`config.mk`:
```
export PLATFORM = ihp-sg13g2
export DESIGN_NAME = hough_peak_finder
export DESIGN_NICKNAME = d
export VERILOG_FILES = /design/src/rtl/hough_peak_pkg.sv /design/src/rtl/peak_topk_list.sv /design/src/rtl/hough_peak_finder.sv
export SDC_FILE = /design/constraint.sdc
export NUM_CORES = 1
export LEC_CHECK = 0
export BUFFER_PORTS_ARGS = -buffer_cell sg13g2_buf_2
export CAP_MARGIN = 10
export CELL_PAD_IN_SITES_DETAIL_PLACEMENT = 0
export CELL_PAD_IN_SITES_GLOBAL_PLACEMENT = 1
export CORE_MARGIN = 25
export CORE_UTILIZATION = 45
export DETAILED_ROUTE_END_ITERATION = 10
export GPL_TIMING_DRIVEN = 0
export MAX_ROUTING_LAYER = Metal4
export PLACE_DENSITY = 0.84
export REMOVE_ABC_BUFFERS = 1
export SETUP_SLACK_MARGIN = 0.15
export SLEW_MARGIN = 0
export SYNTH_ARGS = -nofsm -noshare
export SYNTH_HDL_FRONTEND = slang
export SYNTH_SLANG_ARGS = --single-unit
```
`constraint.sdc`:
```
create_clock -name clk -period 2.6 [get_ports clk]
set_input_delay 0.13 -clock clk [delete_from_list [all_inputs] [get_ports clk]]
set_output_delay 0.13 -clock clk [all_outputs]
set_load 0.02 [all_outputs]
```
`src/rtl/hough_peak_pkg.sv`:
```
// Shared Hough pipeline types: scan FSM encoding, default geometry
// and the peak-list entry carried between the peak finder and line-to-corner.
package hough_peak_pkg;

    localparam int DEF_THETA_COUNT  = 180;
    localparam int DEF_RHO_COUNT    = 256;
    localparam int DEF_THETA_BITS   = 8;
    localparam int DEF_RHO_BITS     = 8;
    localparam int DEF_ADDR_WIDTH   = 16;
    localparam int DEF_COUNT_WIDTH  = 8;
    localparam int DEF_NUM_PEAKS    = 4;
    localparam int DEF_READ_LATENCY = 2;

    typedef enum logic [1:0] {
        IDLE,
        SCAN,
        DRAIN,
        DONE
    } state_t;

    typedef struct packed {
        logic                       valid;
        logic [DEF_COUNT_WIDTH-1:0] value;
        logic [DEF_RHO_BITS-1:0]    rho;
        logic [DEF_THETA_BITS-1:0]  theta;
    } peak_entry_t;

endpackage

```
`src/rtl/peak_topk_list.sv`:
```
// Registered, always-sorted list of the strongest peak entries.
// One insertion per cycle; a strict compare keeps earlier bins ahead on ties.
module peak_topk_list
    import hough_peak_pkg::*;
#(
    parameter int NUM_PEAKS = DEF_NUM_PEAKS
) (
    input  logic                        clk,
    input  logic                        reset,
    input  logic                        clear_i,
    input  logic                        insert_i,
    input  peak_entry_t                 entry_i,
    output peak_entry_t [NUM_PEAKS-1:0] list_o
);

    peak_entry_t [NUM_PEAKS-1:0] list_q, list_d;
    peak_entry_t [NUM_PEAKS-1:0] shifted;
    logic                        seen;

    always_comb begin
        list_d  = list_q;
        seen    = 1'b0;
        shifted = {list_q[NUM_PEAKS-2:0], entry_i};
        if (clear_i) begin
            list_d = '0;
        end else if (insert_i) begin
            // slots below the insertion point move down one place
            for (int i = 0; i < NUM_PEAKS; i++) begin
                if (seen) begin
                    list_d[i] = shifted[i];
                end else if (!list_q[i].valid ||
                             (entry_i.value > list_q[i].value)) begin
                    list_d[i] = entry_i;
                    seen      = 1'b1;
                end
            end
        end
    end

    always_ff @(posedge clk) begin
        if (reset) begin
            list_q <= '0;
        end else begin
            list_q <= list_d;
        end
    end

    assign list_o = list_q;

endmodule

```
`src/rtl/hough_peak_finder.sv`:
```
// Scans the Hough accumulator once per start and reports the strongest
// bins above threshold as a sorted peak list with a done pulse.
module hough_peak_finder
    import hough_peak_pkg::*;
#(
    parameter int THETA_COUNT  = DEF_THETA_COUNT,
    parameter int RHO_COUNT    = DEF_RHO_COUNT,
    parameter int THETA_BITS   = DEF_THETA_BITS,
    parameter int RHO_BITS     = DEF_RHO_BITS,
    parameter int ADDR_WIDTH   = DEF_ADDR_WIDTH,
    parameter int COUNT_WIDTH  = DEF_COUNT_WIDTH,
    parameter int NUM_PEAKS    = DEF_NUM_PEAKS,
    parameter int READ_LATENCY = DEF_READ_LATENCY
) (
    input  logic                            clk,
    input  logic                            reset,
    input  logic                            start,
    output logic                            done,
    output logic                            busy,
    input  logic [COUNT_WIDTH-1:0]          threshold,
    output logic [ADDR_WIDTH-1:0]           mem_addr,
    input  logic [COUNT_WIDTH-1:0]          mem_data,
    output logic [NUM_PEAKS*RHO_BITS-1:0]   peak_rho,
    output logic [NUM_PEAKS*THETA_BITS-1:0] peak_theta,
    output logic [NUM_PEAKS*COUNT_WIDTH-1:0] peak_value,
    output logic [NUM_PEAKS-1:0]            peak_valid
);

    localparam int NUM_BINS = THETA_COUNT * RHO_COUNT;
    localparam int DRAIN_W  = $clog2(READ_LATENCY + 2);
    localparam int TAG_W    = 1 + RHO_BITS + THETA_BITS;

    state_t                  state_q, state_d;
    logic [COUNT_WIDTH-1:0]  thr_q, thr_d;
    logic [ADDR_WIDTH-1:0]   addr_q, addr_d;
    logic [RHO_BITS-1:0]     rho_q, rho_d;
    logic [THETA_BITS-1:0]   theta_q, theta_d;
    logic [DRAIN_W-1:0]      drain_q, drain_d;
    logic [TAG_W-1:0]        tag_q [READ_LATENCY];
    logic [TAG_W-1:0]        tag_d;
    peak_entry_t             sample_q, sample_d;
    peak_entry_t [NUM_PEAKS-1:0] list;
    logic                    clear;
    logic                    insert;

    always_comb begin
        state_d = state_q;
        thr_d   = thr_q;
        addr_d  = addr_q;
        rho_d   = rho_q;
        theta_d = theta_q;
        drain_d = drain_q;
        clear   = 1'b0;
        unique case (state_q)
            IDLE: begin
                if (start) begin
                    state_d = SCAN;
                    thr_d   = threshold;
                    addr_d  = '0;
                    rho_d   = '0;
                    theta_d = '0;
                    clear   = 1'b1;
                end
            end
            SCAN: begin
                if (rho_q == RHO_BITS'(RHO_COUNT - 1)) begin
                    rho_d   = '0;
                    theta_d = theta_q + 1'b1;
                end else begin
                    rho_d = rho_q + 1'b1;
                end
                if (addr_q == ADDR_WIDTH'(NUM_BINS - 1)) begin
                    state_d = DRAIN;
                    drain_d = '0;
                end else begin
                    addr_d = addr_q + 1'b1;
                end
            end
            DRAIN: begin
                // covers BRAM latency, the sample register and the last insert
                drain_d = drain_q + 1'b1;
                if (drain_q == DRAIN_W'(READ_LATENCY + 1)) begin
                    state_d = DONE;
                end
            end
            DONE: begin
                state_d = IDLE;
            end
            default: begin
                state_d = IDLE;
            end
        endcase
    end

    always_comb begin
        tag_d          = {state_q == SCAN, rho_q, theta_q};
        sample_d.valid = tag_q[READ_LATENCY-1][TAG_W-1];
        sample_d.value = DEF_COUNT_WIDTH'(mem_data);
        sample_d.rho   = DEF_RHO_BITS'(tag_q[READ_LATENCY-1][THETA_BITS +: RHO_BITS]);
        sample_d.theta = DEF_THETA_BITS'(tag_q[READ_LATENCY-1][THETA_BITS-1:0]);
    end

    always_ff @(posedge clk) begin
        if (reset) begin
            state_q  <= IDLE;
            thr_q    <= '0;
            addr_q   <= '0;
            rho_q    <= '0;
            theta_q  <= '0;
            drain_q  <= '0;
            sample_q <= '0;
            for (int i = 0; i < READ_LATENCY; i++) begin
                tag_q[i] <= '0;
            end
        end else begin
            state_q  <= state_d;
            thr_q    <= thr_d;
            addr_q   <= addr_d;
            rho_q    <= rho_d;
            theta_q  <= theta_d;
            drain_q  <= drain_d;
            sample_q <= sample_d;
            tag_q[0] <= tag_d;
            for (int i = 1; i < READ_LATENCY; i++) begin
                tag_q[i] <= tag_q[i-1];
            end
        end
    end

    assign insert = sample_q.valid &&
                    (sample_q.value > DEF_COUNT_WIDTH'(thr_q));

    peak_topk_list #(
        .NUM_PEAKS (NUM_PEAKS)
    ) u_list (
        .clk      (clk),
        .reset    (reset),
        .clear_i  (clear),
        .insert_i (insert),
        .entry_i  (sample_q),
        .list_o   (list)
    );

    assign done     = (state_q == DONE);
    assign busy     = (state_q == SCAN) || (state_q == DRAIN);
    assign mem_addr = addr_q;

    for (genvar i = 0; i < NUM_PEAKS; i++) begin : g_out
        assign peak_rho[i*RHO_BITS +: RHO_BITS]          = RHO_BITS'(list[i].rho);
        assign peak_theta[i*THETA_BITS +: THETA_BITS]    = THETA_BITS'(list[i].theta);
        assign peak_value[i*COUNT_WIDTH +: COUNT_WIDTH]  = COUNT_WIDTH'(list[i].value);
        assign peak_valid[i]                             = list[i].valid;
    end

endmodule

```
* Word level (Yosys, flattened, before mapping)
Memory sizes are Yosys's and may differ from the RTL's. A register that Yosys moved wholly into a read port is not among the register bits. Cells that the tools add are included.
Word-level totals: register bits 152, bits of input ports 19, RAM bits 34, memories 1, logic and storage cells 111, output and inout bits 118
Memory list:
- tag_q | depth 2, bits a word 17, read ports 2, clocked after Yosys merged registers in 1, wr ports 2, RTL line hough_peak_finder.sv:39 | logic [TAG_W-1:0] tag_q [READ_LATENCY];
Cells by class: eq/ne operators 11, muxes and demuxes 38, order comparisons 5, add/sub/neg operators 4, bitwise gates (word level) 2, reductions and logical operators 27
Operator list (count):
- $mux W25 | 6
- $gt A8 B8 Y1 | 5
- $mux W17 | 2
- $mux W16 | 2
- $pmux W16 S2 | 1
- $pmux W8 S2 | 2
- $mux W8 | 3
- $add A16 B1 Y16 const B | 1
- $add A8 B1 Y8 const B | 2
- $eq A16 B16 Y1 const B | 1
- $mux W1 | 16
- $reduce_and A2 Y1 | 7
- $reduce_bool A2 Y1 | 5
- $reduce_and A3 Y1 | 3
- $eq A8 B8 Y1 const B | 1
- $mux W2 | 4
- $pmux W2 S4 | 1
- $eq A2 B2 Y1 const B | 3
- $ne A2 B2 Y1 const B | 3
- $logic_or A1 B1 Y1 | 5
- $logic_not A1 Y1 | 4
- $ne A2 B1 Y1 const B | 2
- $pmux W2 S2 | 1
- $add A2 B1 Y2 const B | 1
- other kinds (5) | 6

* Depth between registers and ports, before layout
Gate-level depths: netlist (run 1).
word-level depth 13, mapped depth 14, gate-level depth less buffers 8

* By module
A second synthesis (run 1) with hierarchy kept.
Unflattened totals: cell total of the unflattened synthesis 1070, area, all modules 18483.0 um^2
By module, submodules not included:
- peak_topk_list | cells an instance 664, sequential area each 4898.9 um^2, times used 1, area an instance 10612.2 um^2
- hough_peak_finder | cells an instance 406, sequential area each 5045.8 um^2, times used 1, area an instance 7870.7 um^2

* Worst setup path before layout (run 1)
Ideal clock, no wire load.
kind register to register, start register u_list.list_q (netlist bit u_list.list_o[22]), end register u_list.list_q (netlist bit u_list.list_o[83]), setup time 0.127 ns, stages on the path, launching flop included 12, buffers on the path 3, arrival 1.553 ns, path slack 0.920 ns, required time 2.473 ns, clock period less this slack 1.680 ns, cell sequence dfrbpq_1 -> xnor2_1 -> nand4_1 -> nor4_2 -> a22oi_1 -> a221oi_1 -> buf_8 -> and3_1 -> buf_8 -> buf_16 -> a22oi_1 -> a21oi_2
On the way: word-level cells in the longest chain between the ends 13, elaborated cells between the ends (all ways) 14, those cells by class 1 x order compare; 10 x mux; 3 x reduce/logical
Ends and longest elaborated chain:
- start, declared | RTL line peak_topk_list.sv:16 | peak_entry_t [NUM_PEAKS-1:0] list_q, list_d;
- start signal, assigned | RTL line peak_topk_list.sv:44 | list_q <= list_d;
- $gt A8 B8 Y1 (*) | RTL line peak_topk_list.sv:32 | (entry_i.value > list_q[i].value)) begin
- $logic_or A1 B1 Y1 (*) | RTL line peak_topk_list.sv:31 | end else if (!list_q[i].valid ||
- $mux W1 (*) | RTL line peak_topk_list.sv:31
- $mux W1 (*) | RTL line peak_topk_list.sv:26 | end else if (insert_i) begin
- $mux W1 (*) | RTL line peak_topk_list.sv:24 | if (clear_i) begin
- $mux W1 (*) | RTL line peak_topk_list.sv:29 | if (seen) begin
- $mux W1 (*) | RTL line peak_topk_list.sv:26
- $mux W1 (*) | RTL line peak_topk_list.sv:24
- $mux W1 (*) | RTL line peak_topk_list.sv:29
- $mux W1 (*) | RTL line peak_topk_list.sv:26
- $mux W1 (*) | RTL line peak_topk_list.sv:24
- $reduce_bool A2 Y1 (no line)
- $reduce_and A2 Y1 (no line)
Mark *: on every way between the ends. The rest lies on a longest branch, timed or not. The select of a mux whose other input is x is not followed. A chain may end at the register's enable or synchronous reset.

* Worst setup path after layout (run 1)
start register sample_q[20] (netlist name), end register u_list.list_q (netlist bit u_list.list_o[97])
On the way: word-level cells in the longest chain between the ends 13, elaborated cells between the ends (all ways) 24, those cells by class 5 x order compare; 12 x mux; 7 x reduce/logical
Ends and longest elaborated chain:
- start, declared | RTL line hough_peak_finder.sv:41 | peak_entry_t sample_q, sample_d;
- start signal, assigned | RTL line hough_peak_finder.sv:122 | sample_q <= sample_d;
- $gt A8 B8 Y1 | RTL line peak_topk_list.sv:32
- $logic_or A1 B1 Y1 | RTL line peak_topk_list.sv:31
- $mux W1 | RTL line peak_topk_list.sv:31
- $mux W1 | RTL line peak_topk_list.sv:26
- $mux W1 | RTL line peak_topk_list.sv:24
- $mux W1 | RTL line peak_topk_list.sv:29
- $mux W1 | RTL line peak_topk_list.sv:26
- $mux W1 | RTL line peak_topk_list.sv:24
- $mux W1 | RTL line peak_topk_list.sv:29
- $mux W1 | RTL line peak_topk_list.sv:26
- $mux W1 | RTL line peak_topk_list.sv:24
- $reduce_bool A2 Y1 (no line)
- $reduce_and A2 Y1 (no line)
Parallel ways exist; a longest one is shown, timed or not. The select of a mux whose other input is x is not followed.

==> reports/metrics.cfg, run 1 <==
[run_status]
outcome = complete, no violations

[yosys]
synthSimpleGateAreaFrac = 0.224
synthXorXnorAreaFrac = 0.0268
synth_seq_area_share = 0.539
synth_top_cell_area_share = 0.539
synthMuxAreaShare = 0.0423
ys.flop_type = dfrbpq_1
synthCells = 1047
synth_cell_types = 35
synth_comb_area_leader = simple AND/OR/NAND/NOR gates
yosys.area.top_type = dfrbpq_1
synth_top_cells_by_area = dfrbpq_1 (54%), nor2_1 (5.4%), mux2_1 (4.2%)
ys_warn_count = 1
avgSynthCellArea_um2 = 17.6
synth_seq_cells = 203
synth_compound_area_frac = 0.101
synth_area_um2 = 18400

[route]
drcViolationCount = 0
wl_per_cell_um = 27.8
ant_nets = 0
viasPerCell = 5.53
top_layer = Metal4
wl_metal4_mm = 1.19
dr.first_iter.drc_count = 529
num_vias = 8130
first_pass_iters = 4
wl_metal2_mm = 20.9
drt-total-wl_mm = 40.9
metal3_length_mm = 18.8

[finish]
insertedDiodeCount = 0
syn2layout_area_growth_pct = 23.4
utilization = 0.563
drive_above_1_share = 0.162
final_nets = 1489
fin_cells = 1471
stdcell_area_um2 = 22800

[placed_design]
placed_cell_area_um2 = 20900
place_inst = 1420
portBuffers = 136
post-place-ws_ns = -0.436
gp_congestion = 0.656
hpwl_mm = 31.8

[worst_setup_path]
setup.worst_path.end_class = flop
cp-start-kind = flop
crit_arrival_ns = 2.41
path_class = flop to flop
slowest_delay_ns = 0.21
crit_fanout = 8
crit_top_cell = buf_2
cp_slowest_cell = a221oi_1
required_ns = 2.77
cp_cell_sequence = buf_2, buf_4, xnor2_1, nand4_1, buf_2, nor4_2, a22oi_1, a221oi_1, buf_2, buf_4, and3_1, buf_1, buf_1, a22oi_1, a21oi_2

[power_and_ir_drop]
intPower_mw = 6.13
power.switching_mw = 1.13
powerDensity_nw_per_um2 = 319
power_frac_seq = 0.591
pwr-share-comb = 0.042
p_total_mw = 7.26
vdd_drop_max_mv = 5.41
switching_share = 0.156
power_leakage_nw = 1220
clkPwrFrac = 0.367

[timing]
setup_viol = 0
setup_slack_ns = 0.363
clock.fmax_mhz = 447
fin_crit_sh = 0.860
hold_violations = 0
fin_setup_tns_ns = 0
finClkSkew_ns = 0.00802
drv_fanout = 0
worst_pin_slew_ns = 0.321
slew_viol_final = 0
hold_slack_ns = 0.0299
rsz0062_at_grt = true
relSlewSlack = 0.872
period_needed_ns = 2.24

[floorplanning]
num_rows = 53
num_io_pins = 137
start_util = 0.457
die_w_um = 252
core_um2 = 40400
fp.dieH_um = 252
taps = 0
die_area_um2 = 63700

[clock_tree]
cts_buffer_depth = 3
cts_tree = built
path_clk_slew_ns = 0.03
clk_latency_ns = 0.30
cts_htree_levels = 2
cts_buffers = 31
cts-root-buf = buf_8
numClockSinks = 203

[grt]
grt_pass1_wl_mm = 61.5
grt_max_degree = 9
gr-total-overflow = 0
grtUsageTotal = 0.114
antenna_found_initial = 0
first_global_vias = 8442

[flow_run]
maxCapViolations = 0

[hold_path]
hold_path.class = primary input to flop

==> flip-flops by register name, indices dropped and copies added (netlist names) <==
name	cells
u_list.list_o	100
mem_addr	16
state_q	2
rho_q	8
theta_q	8
tag_q	34
drain_q	2
sample_q	25
thr_q	8
==> power groups by stage <==
stage          Combinational (mW)  Clock [mW]  Sequential [mW]
4_1_cts                     0.297        2.70             4.29
5_1_grt                     0.340        2.81             4.29
2_1_floorplan               0.143           0             4.34
3_5_place_dp                0.279           0             4.33
3_3_place_gp                0.232           0             4.34
6_report                    0.305        2.66             4.29
==> final timing paths <==
check | start | endpoint | slack (ns) | cells after the start
worst min register to register | tag_q[0][12]$_SDFF_PP0_ | tag_q[1][12]$_SDFF_PP0_ | 0.25 | 1
worst max register to register | sample_q[20]$_SDFF_PP0_ | u_list.list_o[97]$_SDFFE_PP0P_ | 0.36 | 15
worst max-delay path | sample_q[20]$_SDFF_PP0_ | u_list.list_o[97]$_SDFFE_PP0P_ | 0.36 | 15
worst min-delay path | threshold[2] | thr_q[2]$_SDFFE_PP0P_ | 0.03 | 3
==> layout by cell type, fill, tap and decap left out, drive strengths merged, types with 20 or more instances in the layout <==
cell type  synthesis  final
inv               20     20
buf               83    291
nor3              33     33
xor2              20     20
a22oi             29     29
o21ai             49     49
nor2b             84     84
and3              25     25
a21oi             90     90
nand2             92     92
tiehi              1    203
nand2b            57     57
dfrbpq           203    203
nor2             139    139
mux2              43     43
==> final cells by class <==
class                           instances  area (um^2)
Multi-Input combinational cell        740         7270
Fill cell                            2228        17600
Inverter                               20          111
Tie cell                              203         1470
Timing Repair Buffer                  271         2520
Clock buffer                           34         1430
Sequential cell                       203         9940
==> per-layer routing <==
metal / vias to the layer above / global-route usage
Metal3: 143 / 0.137
Metal2: 3664 / 0.197
Metal5: - / -
Metal4: 0 / 0.00193
Metal1: 4323 / -
==> repair_timing <==
item	4_1_cts	5_1_grt
hold endpoints to repair	14	0
cloned	0	0
setup endpoints to repair	97	93
gates resized for setup	24	35
setup buffers	2	1
pin swaps	2	1
hold buffers	14	0
==> critical path, delay by kind of cell (launching register included) <==
kind	cells	cell delay, ns
simple gates	3	0.37
xor+xnor	1	0.10
flops	1	0.18
buf+inv	7	0.93
compound gates	4	0.52
==> Yosys cell counts (17+ instances only) <==
cell and instances:
a21oi_2 21, a21oi_1 69, buf_4 17, mux2_1 43
dfrbpq_1 203, nor3_1 33, buf_1 37, o21ai_1 49
and3_1 25, nand2b_1 57, nor2_1 138, inv_1 19
nand2_1 91, nand3_1 18, a22oi_1 29, nor2b_1 84
xor2_1 20
==> cell families (layout without fill, tap and decap cells) <==
logic type      Yosys count  in the layout
compound gates          180            180
mux                      43             43
flops                   203            203
buf+inv                 103            325
other cells               1            203
xor+xnor                 34             34
simple gates            483            483
(Power assumes the default switching activity.)
==> inputs of run 2 (changes only) <==
--- a/config.mk
+++ b/config.mk
@@ -20,4 +20,5 @@
 export SLEW_MARGIN = 0
 export SYNTH_ARGS = -nofsm -noshare
 export SYNTH_HDL_FRONTEND = slang
+export SYNTH_HIERARCHICAL = 1
 export SYNTH_SLANG_ARGS = --single-unit
==> constraint.sdc (replaced) <==
create_clock -name clk -period 2.4 [get_ports clk]
set_input_delay 0.12 -clock clk [delete_from_list [all_inputs] [get_ports clk]]
set_output_delay 0.12 -clock clk [all_outputs]
set_load 0.02 [all_outputs]
==> run 2 against run 1 <==
Against the previous run: first-iteration DRC count fell by 11%; die area increased by 0.19%; clock power increased by 9.4%; synthesized cell count up 2.2%; flip-flop and latch count stayed put; hold slack gained 0.090 ns; utilization is 1.2 points higher; clock skew increased by 0.00053 ns; global-route usage shrank 0.42 points; critical endpoint is now u_list/list_o[72]$_SDFFE_PP0P_.
==> reports/metrics.cfg, run 2 <==
[run_status]
outcome = complete, no violations

[power_and_ir_drop]
vdd_drop_max_mv = 5.90
powerDensity_nw_per_um2 = 340
power_leakage_nw = 1210

[timing]
hold_violations = 0
drv_fanout = 0
worst_pin_slew_ns = 0.420
slew_viol_final = 0
fin_setup_tns_ns = 0
period_needed_ns = 2.18
setup_viol = 0
fin_crit_sh = 0.908
rsz0062_at_grt = true
finClkSkew_ns = 0.00855
clock.fmax_mhz = 459
relSlewSlack = 0.832

[route]
drt-total-wl_mm = 40.0
wl_per_cell_um = 26.3
first_pass_iters = 5
dr.first_iter.drc_count = 473
drcViolationCount = 0
ant_nets = 0
num_vias = 8358
viasPerCell = 5.50

[floorplanning]
start_util = 0.457
num_io_pins = 137
fp.dieH_um = 253
die_w_um = 253
die_area_um2 = 63800
core_um2 = 40500
num_rows = 53
taps = 0

[worst_setup_path]
path_class = flop to flop
cp_slowest_cell = dfrbpq_2
setup.worst_path.end_class = flop
required_ns = 2.59
cp_cell_sequence = buf_8, inv_2, a221oi_1, or4_1, a221oi_1, buf_2, buf_8, buf_8, nand4_1, buf_1, buf_1, buf_1, buf_1, buf_1, buf_1, buf_1, buf_1, buf_1, buf_1, mux2_1, nor2_1, nor2b_1
slowest_delay_ns = 0.20
cp-start-kind = flop
crit_fanout = 8
reg2reg_setup_slack_ns = 0.22
crit_top_cell = buf_1
crit_arrival_ns = 2.37

[finish]
largest_register_ffs = 100
utilization = 0.576
layout_common_cells = tiehi (203), dfrbpq_1 (197), buf_2 (159)
final_common_cell = tiehi
multi_input_area_um2 = 7510
syn2layout_area_growth_pct = 26.1
seqCellArea_um2 = 9960
num-fill-cells = 2181
final_nets = 1537
drive_above_1_share = 0.166
insertedDiodeCount = 0

[yosys]
synth_seq_cells = 203
ys.flop_type = dfrbpq_1
synth_seq_area_share = 0.538
synth_top_cell_area_share = 0.538
synthTopCellsByCount = dfrbpq_1 (203), a21oi_1 (115), nand2_1 (111)
yosys.area.top_type = dfrbpq_1
synth_comb_area_leader = simple AND/OR/NAND/NOR gates
ys_warn_count = 4
synthMuxAreaShare = 0.0502
synth_cell_types = 39
synth_compound_area_frac = 0.102
synth_area_um2 = 18500
synthSimpleGateAreaFrac = 0.231
avgSynthCellArea_um2 = 17.3
synthCells = 1070
synthXorXnorAreaFrac = 0.0228
yosysMostFrequentCell = dfrbpq_1
synth_top_cells_by_area = dfrbpq_1 (54%), a21oi_1 (5.6%), nor2b_1 (5.1%)

[grt]
grt_max_degree = 9
antenna_found_initial = 0
grt_pass1_wl_mm = 60.6
first_global_vias = 8533
grtUsageTotal = 0.110
gr-total-overflow = 0

[clock_tree]
clk_latency_ns = 0.31
cts_buffers = 31
path_clk_slew_ns = 0.03
cts_htree_levels = 2
cts_buffer_depth = 3
numClockSinks = 203
cts_tree = built
cts-root-buf = buf_8

[placed_design]
portBuffers = 136
gp_congestion = 0.647
hpwl_mm = 30.9

[flow_run]
maxCapViolations = 0

[hold_path]
hold_path.class = primary input to flop

## run 2: metrics by stage
step | setup WS (ns) | cells | total power [mW] | hold WS [ns] | instance area [um^2]
after detailed placement | -0.967 | 1444 | 5.02 | 0.248 | 21100
final | 0.220 | 1519 | 7.93 | 0.120 | 23300
after CTS | 0.153 | 1510 | 7.95 | 0.112 | 23100
after floorplan | -2.14 | 1198 | 4.88 | 0.173 | 19100
after global placement | -4.34 | 1334 | 4.98 | 0.248 | 20300
after global routing | 0.103 | 1519 | 8.12 | 0.122 | 23300
## run 2: timing repair
| item | 4_1_cts | 5_1_grt |
|---|---|---|
| setup buffers | 16 | 9 |
| pin swaps | 3 | 4 |
| setup endpoints to repair | 99 | 75 |
| hold buffers | 16 | 0 |
| gates resized for setup | 51 | 28 |
| hold endpoints to repair | 16 | 0 |
## run 2: cell type report
type                            count  area share
Sequential cell                   203       0.427
Multi-Input combinational cell    759       0.322
Timing Repair Buffer              287       0.118
Tie cell                          203      0.0632
Clock buffer                       34      0.0615
Inverter                           33     0.00856
## run 2: worst paths after layout
check / startpoint / end / cells after the start
setup / recovery: sample_q[21]$_SDFF_PP0_ / u_list/list_o[72]$_SDFFE_PP0P_ / 22
hold reg to reg: tag_q[0][1]$_SDFF_PP0_ / tag_q[1][1]$_SDFF_PP0_ / 1
setup reg to reg: sample_q[21]$_SDFF_PP0_ / u_list/list_o[72]$_SDFFE_PP0P_ / 22
hold / removal: reset / sample_q[7]$_SDFF_PP0_ / 3
## run 2: power breakdown
group | switching, mW | internal (mW)
combinational | 0.232 | 0.128
clock | 1.01 | 1.90
sequential | 0.0234 | 4.64
## run 2: cells by family (layout without fill, tap and decap cells)
family                    Yosys count  in the layout
muxes                              51             51
other                               2            203
DFF                               203            203
and+or+nand+nor                   480            480
buffers and inverters             106            354
AOI/OAI and AO/OA                 199            199
xor gates and xnor gates           29             29
## run 2: critical path, delay by kind of cell, from the launching register on
family | cells | cell delay [ns]
buffers and inverters | 15 | 1.09
AO/OA/AOI/OAI | 2 | 0.23
multiplexers | 1 | 0.13
flip-flops | 1 | 0.20
AND/OR/NAND/NOR | 4 | 0.38
## run 2: routing by layer
layer / wire, um / vias up / global-route usage
Metal5: 0 / - / -
Metal4: 745 / 0 / 0
Metal3: 18300 / 141 / 0.133
Metal2: 20900 / 3761 / 0.190
Metal1: - / 4456 / -
==> inputs of run 3 (changes only) <==
--- a/config.mk
+++ b/config.mk
@@ -5,6 +5,7 @@
 export SDC_FILE = /design/constraint.sdc
 export NUM_CORES = 1
 export LEC_CHECK = 0
+export ABC_AREA = 1
 export BUFFER_PORTS_ARGS = -buffer_cell sg13g2_buf_2
 export CAP_MARGIN = 10
 export CELL_PAD_IN_SITES_DETAIL_PLACEMENT = 0
@@ -14,7 +15,7 @@
 export DETAILED_ROUTE_END_ITERATION = 10
 export GPL_TIMING_DRIVEN = 0
 export MAX_ROUTING_LAYER = Metal4
-export PLACE_DENSITY = 0.84
+export PLACE_DENSITY = 0.85
 export REMOVE_ABC_BUFFERS = 1
 export SETUP_SLACK_MARGIN = 0.15
 export SLEW_MARGIN = 0
==> run 3 against run 2 <==
Against the previous run: worst setup slack better by 0.064 ns; first-iteration DRC count is 17% lower; critical path depth decreased by 2; hold slack got worse by 0.089 ns; power is 0.69% higher; register-to-register slack improved by 0.06 ns; non-clock buffer count fell by 26; via count rose by 4.2%; count of clock-buffer cells in the layout stayed put; critical path type unchanged; largest cell class unchanged.
==> reports/metrics.cfg, run 3 <==
[run_status]
outcome = complete, no violations

[route]
drt-total-wl_mm = 39.2
drcViolationCount = 0
ant_nets = 0
viasPerCell = 5.24
first_pass_iters = 4
dr.first_iter.drc_count = 392
num_vias = 8705
wl_per_cell_um = 23.6

[timing]
finClkSkew_ns = 0.00982
drv_fanout = 0
rsz0062_at_grt = false
period_needed_ns = 2.12
slew_viol_final = 0
clock.fmax_mhz = 473
setup_viol = 0
hold_violations = 0
worst_pin_slew_ns = 0.346
hold_slack_ns = 0.0308
fin_crit_sh = 0.882
relSlewSlack = 0.862

[power_and_ir_drop]
powerDensity_nw_per_um2 = 340
pwr-share-comb = 0.051
intPower_mw = 6.68
clkPwrFrac = 0.364
p_total_mw = 7.98
switching_share = 0.163
vdd_drop_max_mv = 8.21
power_frac_seq = 0.586
power_leakage_nw = 1210
power.switching_mw = 1.30

[yosys]
ys_warn_count = 4
synthCells = 1235
synth_top_cells_by_area = dfrbpq_1 (53%), a21oi_1 (7.6%), nand2_1 (6.9%)
synthSimpleGateAreaFrac = 0.240
synth_seq_cells = 203
synth_top_cell_area_share = 0.526
yosys.area.top_type = dfrbpq_1
synth_cell_types = 33
synth_seq_area_share = 0.526
ys.flop_type = dfrbpq_1
synth_comb_area_leader = simple AND/OR/NAND/NOR gates
synthMuxAreaShare = 0
synthTopCellsByCount = dfrbpq_1 (203), nand2_1 (180), a21oi_1 (159)
synth_compound_area_frac = 0.138
synthXorXnorAreaFrac = 0.00307
yosysMostFrequentCell = dfrbpq_1
synth_area_um2 = 18900
avgSynthCellArea_um2 = 15.3

[placed_design]
gp_congestion = 0.642
placed_cell_area_um2 = 21400
hpwl_mm = 30.5
portBuffers = 136

[clock_tree]
numClockSinks = 203
cts_tree = built
cts_htree_levels = 2
cts_buffer_depth = 3
cts-root-buf = buf_8
clk_latency_ns = 0.30
cts_buffers = 31
path_clk_slew_ns = 0.03

[worst_setup_path]
cp-start-kind = flop
required_ns = 2.57
cp_cell_sequence = buf_4, buf_8, nor2_2, a21oi_1, nand2_2, nor2_2, nand2_1, nand2_1, nand2_2, nand2_1, buf_4, buf_4, buf_2, nand2_2, buf_4, buf_8, buf_2, buf_4, o21ai_1, a21oi_1
cpLargestDelayFamily = buffers and inverters
setup.worst_path.end_class = flop
path_buf_inv = 9
crit_arrival_ns = 2.29
crit_top_cell = buf_4
reg2reg_depth = 20
crit_fanout = 8
slowest_delay_ns = 0.17
cp_slowest_cell = dfrbpq_1
reg2reg_setup_slack_ns = 0.28
path_class = flop to flop
cp.depth = 20

[hold_path]
worstHoldPathCells = 3
hold_path.class = primary input to flop

[floorplanning]
num_io_pins = 137
fp.dieH_um = 255
taps = 0
die_area_um2 = 65000
num_rows = 53
die_w_um = 255
start_util = 0.462
core_um2 = 40900

[grt]
grt_max_degree = 9
antenna_found_initial = 0
grtUsageTotal = 0.109
gr-total-overflow = 0
first_global_vias = 8854
grt_pass1_wl_mm = 60.1

[finish]
largest_register_ffs = 100
drive_above_1_share = 0.173
insertedDiodeCount = 0
layout_common_cells = dfrbpq_1 (203), tiehi (203), nand2_1 (179)
syn2layout_area_growth_pct = 24.1
stdcell_area_um2 = 23400
final_nets = 1678

[flow_run]
maxCapViolations = 0

[run 3: changes by cell type after synthesis, sizes merged, moves of 27 or more]
cell and change:
a21oi +48, o21ai +35, nand2 +80, mux2 -51, inv +100, nor3 -27
nor2 +41
[run 3: layout make-up]
| class | count | area, um^2 |
|---|---|---|
| tie | 203 | 1470 |
| clock buffer | 34 | 1430 |
| sequential | 203 | 9940 |
| timing repair buffer | 261 | 2600 |
| fill | 2269 | 17400 |
| inverter | 133 | 791 |
| multi-input combinational | 826 | 7200 |
[run 3: through the flow]
stage	instances	setup TNS (ns)	utilization	worst slack [ns]
after global routing	1660	0	0.574	0.139
after detailed placement	1608	-44.87	0.524	-0.607
after CTS	1658	0	0.568	0.148
after floorplan	1365	-55.77	-	-0.624
after global placement	1501	-253.02	0.505	-2.66
final	1660	0	0.574	0.284
[run 3: logic make-up (layout without fill, tap and decap cells)]
kind of cell           count (synthesis)  count (layout)
other                                  2             203
XOR/XNOR                               4               4
AO/OA/AOI/OAI                        279             279
AND/OR/NAND/NOR                      543             543
buffers and inverters                204             428
flip-flops                           203             203
[run 3: path summary, 6_finish.rpt]
path | startpoint | end
hold / removal | threshold[0] | thr_q[0]$_SDFFE_PP0P_
hold reg to reg | tag_q[1][14]$_SDFF_PP0_ | sample_q[14]$_SDFF_PP0_
setup reg to reg | sample_q[23]$_SDFF_PP0_ | u_list/list_o[9]$_SDFFE_PP0P_
setup / recovery | sample_q[23]$_SDFF_PP0_ | u_list/list_o[9]$_SDFFE_PP0P_
[run 3: worst register-to-register path: cells and delay by family, from the launching register on]
kind            cells  stage delay, ns
compound gates      3            0.24
flops               1            0.17
simple gates        8            0.54
buf+inv             9            1.05
[run 3: power groups by stage]
| stage | combinational (mW) | clock, mW | sequential, mW |
|---|---|---|---|
| 2_1_floorplan | 0.232 | 0 | 4.72 |
| 3_3_place_gp | 0.358 | 0 | 4.72 |
| 3_5_place_dp | 0.373 | 0 | 4.71 |
| 4_1_cts | 0.393 | 2.95 | 4.67 |
| 5_1_grt | 0.458 | 3.07 | 4.68 |
| 6_report | 0.404 | 2.90 | 4.68 |
[run 3: what timing repair did]
| item | CTS | global route |
|---|---|---|
| hold buffers | 14 | 0 |
| setup buffers | 2 | 2 |
| gates resized for setup | 52 | 31 |
| endpoints found under the setup margin | 100 | 94 |
| pin swaps | 0 | 1 |
| hold endpoints to repair | 16 | 0 |
[run 3: routing by layer]
layer,vias up,GRT usage,wire length (um),share of wire
Metal5,-,-,0,0
Metal3,118,0.134,18100,0.46
Metal4,0,0,1170,0.030
Metal1,4762,-,-,-
Metal2,3825,0.188,19900,0.51
